<file path="src/rtl/spi_ip_pkg.sv">
// rtl/spi_ip_pkg.sv - shared state encoding and edge-select constants for the SPI slave engine
package spi_ip_pkg;

  typedef enum logic {
    IDLE   = 1'b0,
    ACTIVE = 1'b1
  } spi_state_e;

  localparam logic EDGE_LEADING  = 1'b0;
  localparam logic EDGE_TRAILING = 1'b1;

  // CPHA=0 samples on the leading edge, CPHA=1 on the trailing edge.
  function automatic logic sample_edge_sel(input logic cpha);
    return cpha ? EDGE_TRAILING : EDGE_LEADING;
  endfunction

endpackage

</file>
<file path="src/rtl/spi_ip_sync_edge.sv">
// rtl/spi_ip_sync_edge.sv - multi-flop synchronizer with rise/fall pulses on the synchronized level
module spi_ip_sync_edge
  import spi_ip_pkg::*;
#(
  parameter int   STAGES  = 2,
  parameter logic RST_VAL = 1'b0
) (
  input  logic clk_i,
  input  logic rst_i,
  input  logic d_i,
  output logic q_o,
  output logic rise_o,
  output logic fall_o
);

  logic [STAGES-1:0] sync_q, sync_d;
  logic              prev_q, prev_d;

  always_comb begin
    sync_d = {sync_q[STAGES-2:0], d_i};
    prev_d = sync_q[STAGES-1];
  end

  always_ff @(posedge clk_i) begin
    if (rst_i) begin
      sync_q <= {STAGES{RST_VAL}};
      prev_q <= RST_VAL;
    end else begin
      sync_q <= sync_d;
      prev_q <= prev_d;
    end
  end

  assign q_o    = sync_q[STAGES-1];
  assign rise_o = q_o & ~prev_q;
  assign fall_o = ~q_o & prev_q;

endmodule

</file>
<file path="src/rtl/spi_ip_slave_shift.sv">
// rtl/spi_ip_slave_shift.sv - SPI slave serial engine: oversampled SCK/SS_n, word shift in/out, valid/ready word ports
module spi_ip_slave_shift
  import spi_ip_pkg::*;
#(
  parameter int PARAM_DATA_WIDTH  = 8,
  parameter int PARAM_SYNC_STAGES = 2
) (
  input  logic                        spis_clk_i,
  input  logic                        spis_rst_i,
  input  logic                        spis_sck_i,
  input  logic                        spis_ss_n_i,
  input  logic                        spis_mosi_i,
  output logic                        spis_miso_o,
  output logic                        spis_miso_oe_o,
  input  logic                        spis_cpol_i,
  input  logic                        spis_cpha_i,
  input  logic                        spis_lsb_first_i,
  input  logic [PARAM_DATA_WIDTH-1:0] spis_tx_data_i,
  input  logic                        spis_tx_valid_i,
  output logic                        spis_tx_ready_o,
  output logic [PARAM_DATA_WIDTH-1:0] spis_rx_data_o,
  output logic                        spis_rx_valid_o,
  input  logic                        spis_rx_ready_i,
  input  logic                        spis_clr_err_i,
  output logic                        spis_overrun_o,
  output logic                        spis_underrun_o,
  output logic                        spis_busy_o
);

  localparam int W  = PARAM_DATA_WIDTH;
  localparam int CW = $clog2(W);

  spi_state_e state_q, state_d;
  logic cpol_q, cpol_d, cpha_q, cpha_d, lsb_q, lsb_d;
  logic [W-1:0] hold_q, hold_d, tx_sh_q, tx_sh_d, rx_sh_q, rx_sh_d, rx_data_q, rx_data_d;
  logic hold_full_q, hold_full_d, rx_valid_q, rx_valid_d;
  logic overrun_q, overrun_d, underrun_q, underrun_d;
  logic miso_q, miso_d, skip_q, skip_d, armed_q, armed_d;
  logic lead_q, lead_d, trail_q, trail_d, mosi_q, mosi_d;
  logic [PARAM_SYNC_STAGES:0] settle_q, settle_d;
  logic [CW-1:0] cnt_q, cnt_d;

  logic sck_lvl, sck_rise, sck_fall, ss_lvl, ss_rise, ss_fall, mosi_s, mosi_rise, mosi_fall;
  logic unused_sync;
  logic load, tx_ready, sample_ev, shift_ev, cpha_eff, lsb_eff;
  logic [W-1:0] rx_word, load_word;

  spi_ip_sync_edge #(.STAGES(PARAM_SYNC_STAGES), .RST_VAL(1'b0)) u_sync_sck (
    .clk_i(spis_clk_i), .rst_i(spis_rst_i), .d_i(spis_sck_i),
    .q_o(sck_lvl), .rise_o(sck_rise), .fall_o(sck_fall));
  spi_ip_sync_edge #(.STAGES(PARAM_SYNC_STAGES), .RST_VAL(1'b1)) u_sync_ss (
    .clk_i(spis_clk_i), .rst_i(spis_rst_i), .d_i(spis_ss_n_i),
    .q_o(ss_lvl), .rise_o(ss_rise), .fall_o(ss_fall));
  spi_ip_sync_edge #(.STAGES(PARAM_SYNC_STAGES), .RST_VAL(1'b0)) u_sync_mosi (
    .clk_i(spis_clk_i), .rst_i(spis_rst_i), .d_i(spis_mosi_i),
    .q_o(mosi_s), .rise_o(mosi_rise), .fall_o(mosi_fall));

  assign unused_sync = ^{sck_lvl, mosi_rise, mosi_fall};

  always_comb begin
    state_d = state_q;  cpol_d = cpol_q;  cpha_d = cpha_q;  lsb_d = lsb_q;
    hold_d = hold_q;  hold_full_d = hold_full_q;  tx_sh_d = tx_sh_q;  rx_sh_d = rx_sh_q;
    rx_data_d = rx_data_q;  rx_valid_d = rx_valid_q;  overrun_d = overrun_q;  underrun_d = underrun_q;
    miso_d = miso_q;  skip_d = skip_q;  cnt_d = cnt_q;
    load = 1'b0;
    load_word = '0;
    // Edge pulses are registered once more so MOSI and SCK stay aligned through the same delay.
    lead_d  = cpol_q ? sck_fall : sck_rise;
    trail_d = cpol_q ? sck_rise : sck_fall;
    mosi_d  = mosi_s;
    // Right after reset the SS_n synchronizer still holds its preset; only arm once the pin is seen high.
    settle_d = {settle_q[PARAM_SYNC_STAGES-1:0], 1'b1};
    armed_d  = armed_q | (settle_q[PARAM_SYNC_STAGES] & ss_lvl);
    cpha_eff = (state_q == IDLE) ? spis_cpha_i : cpha_q;
    lsb_eff  = (state_q == IDLE) ? spis_lsb_first_i : lsb_q;
    sample_ev = (sample_edge_sel(cpha_q) == EDGE_LEADING) ? lead_q : trail_q;
    shift_ev  = (sample_edge_sel(cpha_q) == EDGE_LEADING) ? trail_q : lead_q;
    rx_word   = lsb_q ? {mosi_q, rx_sh_q[W-1:1]} : {rx_sh_q[W-2:0], mosi_q};

    if (rx_valid_q && spis_rx_ready_i) rx_valid_d = 1'b0;
    if (spis_clr_err_i) begin
      overrun_d  = 1'b0;
      underrun_d = 1'b0;
    end

    case (state_q)
      IDLE: begin
        if (ss_fall && armed_q) begin
          state_d = ACTIVE;
          cpol_d  = spis_cpol_i;
          cpha_d  = spis_cpha_i;
          lsb_d   = spis_lsb_first_i;
          cnt_d   = '0;
          rx_sh_d = '0;
          load    = 1'b1;
        end
      end
      ACTIVE: begin
        if (ss_rise) begin
          state_d = IDLE;
          cnt_d   = '0;
          miso_d  = 1'b0;
          skip_d  = 1'b0;
        end else begin
          if (sample_ev) begin
            rx_sh_d = rx_word;
            if (cnt_q == CW'(W - 1)) begin
              cnt_d = '0;
              load  = 1'b1;
              if (!rx_valid_q || spis_rx_ready_i) begin
                rx_data_d  = rx_word;
                rx_valid_d = 1'b1;
              end else begin
                overrun_d = 1'b1;
              end
            end else begin
              cnt_d = cnt_q + 1'b1;
            end
          end
          if (shift_ev) begin
            if (skip_q) begin
              skip_d = 1'b0;
            end else begin
              miso_d  = lsb_q ? tx_sh_q[0] : tx_sh_q[W-1];
              tx_sh_d = lsb_q ? (tx_sh_q >> 1) : (tx_sh_q << 1);
            end
          end
        end
      end
      default: state_d = IDLE;
    endcase

    tx_ready = ~hold_full_q | load;
    if (load) begin
      load_word   = hold_full_q ? hold_q : '0;
      hold_full_d = 1'b0;
      if (!hold_full_q) underrun_d = 1'b1;
      // CPHA=0 presents bit 0 immediately; a mid-stream reload must ignore the word's last trailing edge.
      if (!cpha_eff) begin
        miso_d  = lsb_eff ? load_word[0] : load_word[W-1];
        tx_sh_d = lsb_eff ? (load_word >> 1) : (load_word << 1);
        skip_d  = (state_q == ACTIVE);
      end else begin
        tx_sh_d = load_word;
      end
    end
    if (spis_tx_valid_i && tx_ready) begin
      hold_d      = spis_tx_data_i;
      hold_full_d = 1'b1;
    end
  end

  always_ff @(posedge spis_clk_i) begin
    if (spis_rst_i) begin
      state_q <= IDLE;  cpol_q <= 1'b0;  cpha_q <= 1'b0;  lsb_q <= 1'b0;
      hold_q <= '0;  hold_full_q <= 1'b0;  tx_sh_q <= '0;  rx_sh_q <= '0;
      rx_data_q <= '0;  rx_valid_q <= 1'b0;  overrun_q <= 1'b0;  underrun_q <= 1'b0;
      miso_q <= 1'b0;  skip_q <= 1'b0;  armed_q <= 1'b0;  cnt_q <= '0;
      lead_q <= 1'b0;  trail_q <= 1'b0;  mosi_q <= 1'b0;  settle_q <= '0;
    end else begin
      state_q <= state_d;  cpol_q <= cpol_d;  cpha_q <= cpha_d;  lsb_q <= lsb_d;
      hold_q <= hold_d;  hold_full_q <= hold_full_d;  tx_sh_q <= tx_sh_d;  rx_sh_q <= rx_sh_d;
      rx_data_q <= rx_data_d;  rx_valid_q <= rx_valid_d;  overrun_q <= overrun_d;  underrun_q <= underrun_d;
      miso_q <= miso_d;  skip_q <= skip_d;  armed_q <= armed_d;  cnt_q <= cnt_d;
      lead_q <= lead_d;  trail_q <= trail_d;  mosi_q <= mosi_d;  settle_q <= settle_d;
    end
  end

  assign spis_miso_o     = miso_q;
  assign spis_miso_oe_o  = (state_q == ACTIVE);
  assign spis_busy_o     = (state_q == ACTIVE);
  assign spis_tx_ready_o = tx_ready;
  assign spis_rx_data_o  = rx_data_q;
  assign spis_rx_valid_o = rx_valid_q;
  assign spis_overrun_o  = overrun_q;
  assign spis_underrun_o = underrun_q;

endmodule

</file>
<file path="config.mk">
export PLATFORM = ihp-sg13g2
export DESIGN_NAME = spi_ip_slave_shift
export DESIGN_NICKNAME = d
export VERILOG_FILES = /design/src/rtl/spi_ip_pkg.sv /design/src/rtl/spi_ip_sync_edge.sv /design/src/rtl/spi_ip_slave_shift.sv
export SDC_FILE = /design/constraint.sdc
export NUM_CORES = 1
export LEC_CHECK = 0
export ABC_AREA = 1
export BUFFER_PORTS_ARGS = -buffer_cell sg13g2_buf_2
export CAP_MARGIN = 20
export CORE_MARGIN = 35
export CORE_UTILIZATION = 39
export DETAILED_ROUTE_END_ITERATION = 12
export PLACE_DENSITY = 0.67
export SYNTH_ARGS = -nofsm -noshare
export SYNTH_HDL_FRONTEND = slang
export SYNTH_SLANG_ARGS = --single-unit
</file>
<file path="constraint.sdc">
create_clock -name spis_clk_i -period 3.05 [get_ports spis_clk_i]
set_input_delay 0 -clock spis_clk_i [delete_from_list [all_inputs] [get_ports spis_clk_i]]
set_output_delay 0 -clock spis_clk_i [all_outputs]
set_load 0.02 [all_outputs]
</file>
==> flow_summary.yaml, run 1 <==
run_status:
  outcome: "finished, violations left"
  violations: "max-fanout violations"
global_route:
  antenna_found_initial: 0
  groute.usage.overall_pct: 3.96
  grt-ovfl-total: 0
  grt_pass1_vias: 2779
  grt_first_pass_wirelength_um: 16600
  grt_max_degree: 17
clock_tree:
  clkTransAtPathRegs_ps: 30
  clk_path_buf_depth: 2
  cts_tree: "built"
  cts_inserted_buffers: 17
  clk_latency_ps: 330
  cts-resized-gates: 0
  clkSinkCount: 60
  h-tree-depth: 4
  root_buffer: "buf_4"
worst_hold_path:
  min_path_type: "input port to flop"
  min_path_cells: 3
finish:
  layout_common_cells: "nand2_1 (69), dfrbpq_1 (60), tiehi (60)"
  diodes: 0
  fillers: 848
  drive_above_1_share_pct: 13.4
  finalNetCount: 556
  area_growth_pct: 25.6
  final_common_cell: "nand2_1"
  fin_area_um2: 7280
yosys:
  yosysWarnings: 1
  syn_inst: 397
  synth.cell_area_um2: 5800
  synth-seq-cells: 60
  synth_top_area_share_pct: 50.7
  synth.largest_area_cell: "dfrbpq_1"
  postSynthAreaPerCell_um2: 14.6
  ys_top_cells_by_area: "dfrbpq_1 (51%), nand2_1 (8.6%), a21oi_1 (6.9%)"
  synth_cell_types: 24
  yosysSeqAreaShare_pct: 50.7
sta:
  drv_fanout: 1
  finalSetupViolCount: 0
  max_freq_ghz: 0.616
  fin_skew_ps: 5.10
  slew_viol_final: 0
  period_needed_ps: 1620
  period_share_pct: 53.2
  rsz0062_at_grt: "false"
  slew-limit-headroom_pct: 89.5
  finalSetupTns_ps: 0
  tightest_slew_ps: 264
  hold_viol: 0
worst_setup_path:
  cp-end-kind: "primary output"
  reg2reg_depth: 9
  worstSetupPathDepth: 7
  critPathSlowestCell: "buf_1"
  crit_chain: "buf_1 > inv_8 > a21oi_2 > nand3_1 > nand3_1 > buf_1 > buf_2"
  crit_family: "buffers and inverters"
  crit_arrival_ps: 1620
  start_kind: "flop"
  worst-path-max-fanout: 8
  required_ps: 3050
  crit_buf_inv: 4
  slowest_delay_ps: 250
  path_class: "flop to primary output"
  reg2reg_slack_ps: 1600
place:
  finalWeightedCongestion: 0.520
  dp_hpwl_um: 7990
  placedInstanceArea_um2: 6540
  port_buffers: 33
power_and_ir_drop:
  p_clk_share_pct: 34.6
  p_int_mw: 1.53
  power_frac_comb_pct: 5.6
  seq_power_share_pct: 59.8
  powerDensity_nw_per_um2: 250
  p_sw_mw: 0.291
  p_leak_nw: 468
  netSwitchingFraction_pct: 16.0
  peakVddDrop_mv: 6.81
route:
  num_vias: 2713
  drtIter0Drc: 97
  dr.pass1.iters: 4
  drt_wl_total_um: 10400
  wl_metal4_um: 165
  dr_wl_metal3_um: 4810
  routedLengthmetal2_um: 5430
  drtAntennaViolNets: 0
  wire_per_inst_um: 19.3
  via_per_inst: 5.03
  drc: 0
floorplan:
  die_x_um: 192
  coreArea_um2: 14200
  start_util_pct: 40.7
  die_h_um: 192
  row_count: 31
  dieArea_um2: 36800
  n_tap_cell: 0
  io-pin-count: 34
flow_run:
  cap_violations: 0
[synth_stat cells]
library cell  number
a21oi_1           44
a21oi_2            3
a22oi_1            1
buf_1             12
buf_2              1
buf_4              2
buf_8              2
dfrbpq_1          60
inv_1             35
inv_2              5
inv_8              1
mux2_1             6
nand2_1           69
nand2_2            7
nand2b_1          25
nand3_1           31
nor2_1            37
nor2_2             3
nor2b_1           17
nor2b_2            2
nor3_1            10
nor3_2             1
o21ai_1           22
tiehi              1
[per-stage QoR]
stage                     cells  util, %  hold WS (ps)  power [mW]  setup slack [ps]
after global placement      498     46.0           154        1.19              1690
after global routing        539     51.2           165        1.89              1280
final                       539     51.2           190        1.82              1430
after detailed placement    498     46.0           156        1.19              1590
after floorplan             456        -          90.1        1.16              1950
after CTS                   539     51.2           172        1.84              1410
[layout make-up]
class	instances	area, µm²	area share, %
multi-input cells	278	2430	33.4
flip-flops and latches	60	2940	40.4
inverters	41	245	3.36
clock inverters	4	21.8	0.299
clock buffers	17	392	5.38
repair buffers	79	815	11.2
tie cells	60	435	5.98
[worst min-delay path, cell delays in order]
cell and delay, ps:
dlygate4sd3_1 360, buf_2 70, nor2b_1 60
[kinds of logic (layout without fill, tap and decap cells)]
group                  Yosys count  in the layout  share of synthesized area, %
DFF                             60             60                          50.7
and+or+nand+nor                202            202                          28.8
other                            1             60                         0.125
buffers and inverters           58            141                          7.20
muxes                            6              6                          1.88
AOI/OAI and AO/OA               70             70                          11.3
[routing by layer]
layer	vias up	part of all wire [%]	GRT usage, %
Metal5	-	0	0
Metal3	28	46	6.71
Metal4	0	1.6	0
Metal2	1147	52	9.38
Metal1	1538	-	-
[final timing paths]
check	start	to
setup / recovery	spis_busy_o	spis_tx_ready_o
hold / removal	spis_sck_i	u_sync_sck.sync_q[0]
setup reg to reg	spis_busy_o	hold_q[4]
hold reg to reg	settle_q[1]	settle_q[2]
[what timing repair did]
item	4_1_cts	5_1_grt
hold endpoints to repair	26	0
hold buffers	20	0
setup buffers	0	0
[power groups by stage]
stage	registers, mW	logic, mW	clock network (mW)
floorplan	1.10	0.0642	0
global placement	1.10	0.0848	0
detailed placement	1.10	0.0863	0
CTS	1.09	0.101	0.648
finish	1.09	0.102	0.630
global route	1.09	0.115	0.681
[registers in the layout (all words and copies together), names as in the netlist, 2 cells and up]
name,flops
u_sync_mosi.sync_q,2
tx_sh_q,8
rx_sh_q,8
hold_q,8
settle_q,3
u_sync_sck.sync_q,2
cnt_q,3
u_sync_ss.sync_q,2
spis_rx_data_o,8
Note: power is estimated with default switching activity, not from simulation.
==> run 2, diff against run 1 <==
- ABC_AREA: 1 -> 0
- PLACE_DENSITY: 0.67 -> 0.69
- clock period: 3.05 -> 1.4 ns (I/O delays scaled with it)
==> flow_summary.yaml, run 2 <==
floorplan:
  n_tap_cell: 0
  start_util_pct: 40.9
  dieArea_um2: 35600
  die_x_um: 189
  row_count: 30
  coreArea_um2: 13400
  io-pin-count: 34
  die_h_um: 189
yosys:
  synth.cell_area_um2: 5480
  synth_common_cells: "dfrbpq_1 (60), mux2_1 (45), nor2_1 (31)"
  synth-seq-cells: 60
  synth_cell_types: 25
  syn_inst: 305
  yosysWarnings: 1
  synth_top_area_share_pct: 53.6
  synth.largest_area_cell: "dfrbpq_1"
  postSynthAreaPerCell_um2: 18.0
  yosysSeqAreaShare_pct: 53.6
  synthFlopType: "dfrbpq_1"
  ys_top_cells_by_area: "dfrbpq_1 (54%), mux2_1 (15%), a21oi_1 (4.3%)"
  synth_most_common_cell: "dfrbpq_1"
route:
  drtAntennaViolNets: 0
  routedLengthmetal2_um: 5000
  wire_per_inst_um: 22.1
  via_per_inst: 5.28
  dr.pass1.iters: 4
  drtIter0Drc: 56
  num_vias: 2319
  drt_wl_total_um: 9720
  wl_metal4_um: 58
  dr_wl_metal3_um: 4650
  drc: 0
worst_setup_path:
  path_class: "flop to primary output"
  critPathSlowestCell: "and4_2"
  crit_buf_inv: 2
  crit_chain: "mux2_2 > and4_2 > buf_1 > nor2_2 > nand2_2 > buf_2"
  crit_family: "simple AND/OR/NAND/NOR gates"
  crit_arrival_ps: 1300
  worst-path-max-fanout: 5
  slowest_delay_ps: 220
  required_ps: 1400
  start_kind: "flop"
  cp-end-kind: "primary output"
sta:
  fin_skew_ps: 4.68
  period_share_pct: 92.5
  rsz0062_at_grt: "false"
  period_needed_ps: 1300
  max_freq_ghz: 0.772
  finalSetupTns_ps: 0
  drv_fanout: 1
  finalSetupViolCount: 0
  slew-limit-headroom_pct: 89.4
  hold_viol: 0
  tightest_slew_ps: 265
  slew_viol_final: 0
clock_tree:
  clk_path_buf_depth: 2
  clkSinkCount: 60
  h-tree-depth: 4
  cts_tree: "built"
  root_buffer: "buf_4"
  cts_inserted_buffers: 17
  clkTransAtPathRegs_ps: 30
  clk_latency_ps: 340
global_route:
  grt_max_degree: 17
  grt-ovfl-total: 0
  metal4_usage_pct: 0
  antenna_found_initial: 0
  grt_use_metal3_pct: 6.76
  grt_first_pass_wirelength_um: 15600
  metal2_usage_pct: 8.72
  groute.usage.overall_pct: 3.83
  grt_pass1_vias: 2567
  grt.busiest_layer: "Metal2"
finish:
  fillers: 752
  final-seq-area_um2: 2940
  area_growth_pct: 26.3
  finalNetCount: 456
  diodes: 0
  drive_above_1_share_pct: 13.4
  layout_common_cells: "dfrbpq_1 (60), tiehi (60), mux2_1 (45)"
  multi_input_area_um2: 2320
flow_run:
  cap_violations: 0
place:
  dp_hpwl_um: 7300
  port_buffers: 33
  finalWeightedCongestion: 0.501
power_and_ir_drop:
  powerDensity_nw_per_um2: 564
  peakVddDrop_mv: 10.1
  p_leak_nw: 444
  finalPower_mw: 3.90
run_status:
  violations: "max-fanout violations"
  outcome: "finished, violations left"
worst_hold_path:
  min_path_type: "input port to flop"
==> run 2: changes by cell type after synthesis, sizes merged, moves of 3 or more <==
cell    before  now
or2          0    3
a21oi       47   26
nand2       76   23
inv         41   14
a22oi        1   10
mux2         6   46
nand2b      25    6
nor2b       19   15
nor2        40   34
nand3       31   10
and2         0   10
o21ai       22   12
==> run 2: worst min-delay path, cell delays in order <==
cell,delay (ps)
dlygate4sd3_1,360
buf_2,70
nor2b_1,60
==> run 2: cells by family (layout without fill, tap and decap cells) <==
group	after synthesis	after routing	synth area share [%]
other	1	60	0.132
buffers and inverters	31	106	4.17
AO/OA/AOI/OAI	49	49	8.53
multiplexers	46	46	15.3
AND/OR/NAND/NOR	118	118	18.3
flip-flops	60	60	53.6
==> run 2: what timing repair did <==
item	in CTS	in global routing
setup endpoints to repair	1	1
hold buffers	18	0
pin swaps	0	0
gates resized for setup	1	2
endpoints found under the hold margin	22	0
setup buffers	0	1
==> run 2: worst paths after layout <==
kind / slack, ps / end / depth (start not counted) / start
hold / removal: 190 / u_sync_sck.sync_q[0] / 3 / spis_sck_i
hold reg to reg: 260 / mosi_q / 1 / u_sync_mosi.sync_q[1]
setup reg to reg: 190 / tx_sh_q[0] / 6 / spis_busy_o
setup / recovery: 100 / spis_tx_ready_o / 6 / cpha_q
==> run 2: metal layers <==
metal | vias up | share of wire [%]
Metal1 | 1299 | -
Metal2 | 1002 | 51
Metal3 | 18 | 48
Metal4 | 0 | 0.60
Metal5 | - | 0
==> run 2: per-stage QoR <==
step | setup slack [ps] | cells | hold slack (ps) | util, % | instance area (µm²)
after floorplan | 237 | 364 | 90.1 | - | 5910
after global placement | 198 | 399 | 155 | 46.3 | 6200
after detailed placement | 181 | 399 | 157 | 46.3 | 6200
after CTS | 23.5 | 438 | 181 | 51.6 | 6910
after global routing | 25.5 | 439 | 174 | 51.7 | 6920
final | 105 | 439 | 191 | 51.7 | 6920
==> run 2: power by group <==
group          internal [mW]  switching, mW  total [mW]
registers               2.35         0.0157        2.36
clock network          0.868          0.488        1.36
logic                  0.102         0.0821       0.184
==> run 2: final cells by class <==
type | instances | share of cell area [%]
clock inverters | 4 | 0.315
repair buffers | 71 | 10.7
clock buffers | 17 | 5.66
flip-flops and latches | 60 | 42.5
inverters | 14 | 1.10
multi-input cells | 213 | 33.4
tie cells | 60 | 6.29
==> run 3, diff against run 2 <==
- BUFFER_PORTS_ARGS: -buffer_cell sg13g2_buf_2 -> -buffer_cell sg13g2_buf_4
- CTS_BUF_LIST: unset -> sg13g2_buf_8
- PLACE_DENSITY: 0.69 -> unset
==> flow_summary.yaml, run 3 (same netlist as run 2, synthesis figures left out) <==
power_and_ir_drop:
  peakVddDrop_mv: 14.6
  finalPower_mw: 3.93
  p_leak_nw: 443
  powerDensity_nw_per_um2: 567
route:
  via_per_inst: 5.31
  drtAntennaViolNets: 0
  wire_per_inst_um: 22.4
  drt_wl_total_um: 9620
  drtIter0Drc: 50
  num_vias: 2276
  dr.pass1.iters: 4
  drc: 0
clock_tree:
  cts_inserted_buffers: 17
  cts-resized-gates: 0
  clkTransAtPathRegs_ps: 30
  h-tree-depth: 4
  clk_latency_ps: 220
  cts_hold_buf: 7
  cts_tree: "built"
  root_buffer: "buf_8"
  clk_path_buf_depth: 2
  clkSinkCount: 60
  post-cts-setup-buffers: 0
worst_hold_path:
  min_from: "spis_rx_ready_i"
  holdPathEnd: "spis_rx_valid_o"
  min_path_type: "input port to flop"
  min_path_cells: 3
sta:
  hold_slack_ps: 24.1
  drv_fanout: 1
  fin_skew_ps: 6.67
  slew-limit-headroom_pct: 89.2
  finalSetupViolCount: 0
  finalSetupTns_ps: 0
  slew_viol_final: 0
  hold_viol: 0
  rsz0062_at_grt: "false"
  tightest_slew_ps: 272
  max_freq_ghz: 0.788
  period_share_pct: 90.7
  period_needed_ps: 1270
global_route:
  grt_max_degree: 17
  antenna_found_initial: 0
  grt_pass1_vias: 2485
  grt_first_pass_wirelength_um: 15500
  groute.usage.overall_pct: 3.82
  grt-ovfl-total: 0
finish:
  drive_above_1_share_pct: 12.8
  diodes: 0
  finalNetCount: 446
  layout_common_cells: "dfrbpq_1 (60), tiehi (60), mux2_1 (45)"
  area_growth_pct: 26.4
worst_setup_path:
  cp-end-kind: "primary output"
  worst-path-max-fanout: 5
  required_ps: 1400
  crit_arrival_ps: 1270
  reg2reg_depth: 6
  path_class: "flop to primary output"
  r2r_start: "spis_busy_o"
  start_kind: "flop"
  reg2reg_to: "rx_sh_q[1]"
  reg2reg_slack_ps: 150
place:
  finalWeightedCongestion: 0.508
  dp_hpwl_um: 7570
  port_buffers: 33
floorplan:
  die_h_um: 189
  start_util_pct: 40.9
  coreArea_um2: 13400
  dieArea_um2: 35600
  io-pin-count: 34
  n_tap_cell: 0
  die_x_um: 189
  row_count: 30
run_status:
  outcome: "finished, violations left"
  violations: "max-fanout violations"
flow_run:
  cap_violations: 0
[run 3: cell types whose count changed in the layout (fill, tap and decap cells not counted), sizes merged]
cell	change
dlygate4sd3	-11
buf	+1
[run 3: routing by layer]
layer	up-vias	track usage, %	wire length [µm]
Metal3	8	6.50	4540
Metal2	995	9.02	5030
Metal5	-	0	0
Metal1	1273	-	-
Metal4	0	0	55
[run 3: final cells by class]
class	instances	area, µm²
tie cells	60	435
repair buffers	61	748
inverters	14	76.2
clock buffers	17	401
flip-flops and latches	60	2940
fillers	763	6460
clock inverters	4	21.8
multi-input cells	213	2310
[run 3: worst max-delay path, cell delays in order (launching register included)]
cell and delay, ps:
dfrbpq_1 210, mux2_2 220, and4_1 150, buf_1 110
nor2_1 130, nand2_1 120, buf_4 110
[run 3: worst max-delay path by stage]
stage,start,endpoint,slack [ps],depth (start not counted)
5_1_grt,cpha_q,spis_tx_ready_o,10,6
4_1_cts,cpha_q,spis_tx_ready_o,100,6
2_1_floorplan,spis_busy_o,tx_sh_q[6],240,6
3_3_place_gp,cpha_q,hold_q[2],190,6
6_report,cpha_q,spis_tx_ready_o,130,6
3_5_place_dp,spis_busy_o,rx_sh_q[1],150,6
[run 3: power by group]
part           switching (mW)  internal (mW)  total [mW]
Combinational          0.0796         0.0969       0.177
Clock                   0.496          0.889        1.38
Sequential             0.0155           2.35        2.37
Total                   0.591           3.34        3.93
[run 3: through the flow]
stage                     cells  area, µm²  setup WS, ps  utilization (%)
after floorplan             364       5910           237                -
after global placement      401       6390           185             47.7
after detailed placement    401       6390           151             47.7
after CTS                   429       6930           105             51.7
after global routing        429       6930          13.1             51.7
final                       429       6930           130             51.7
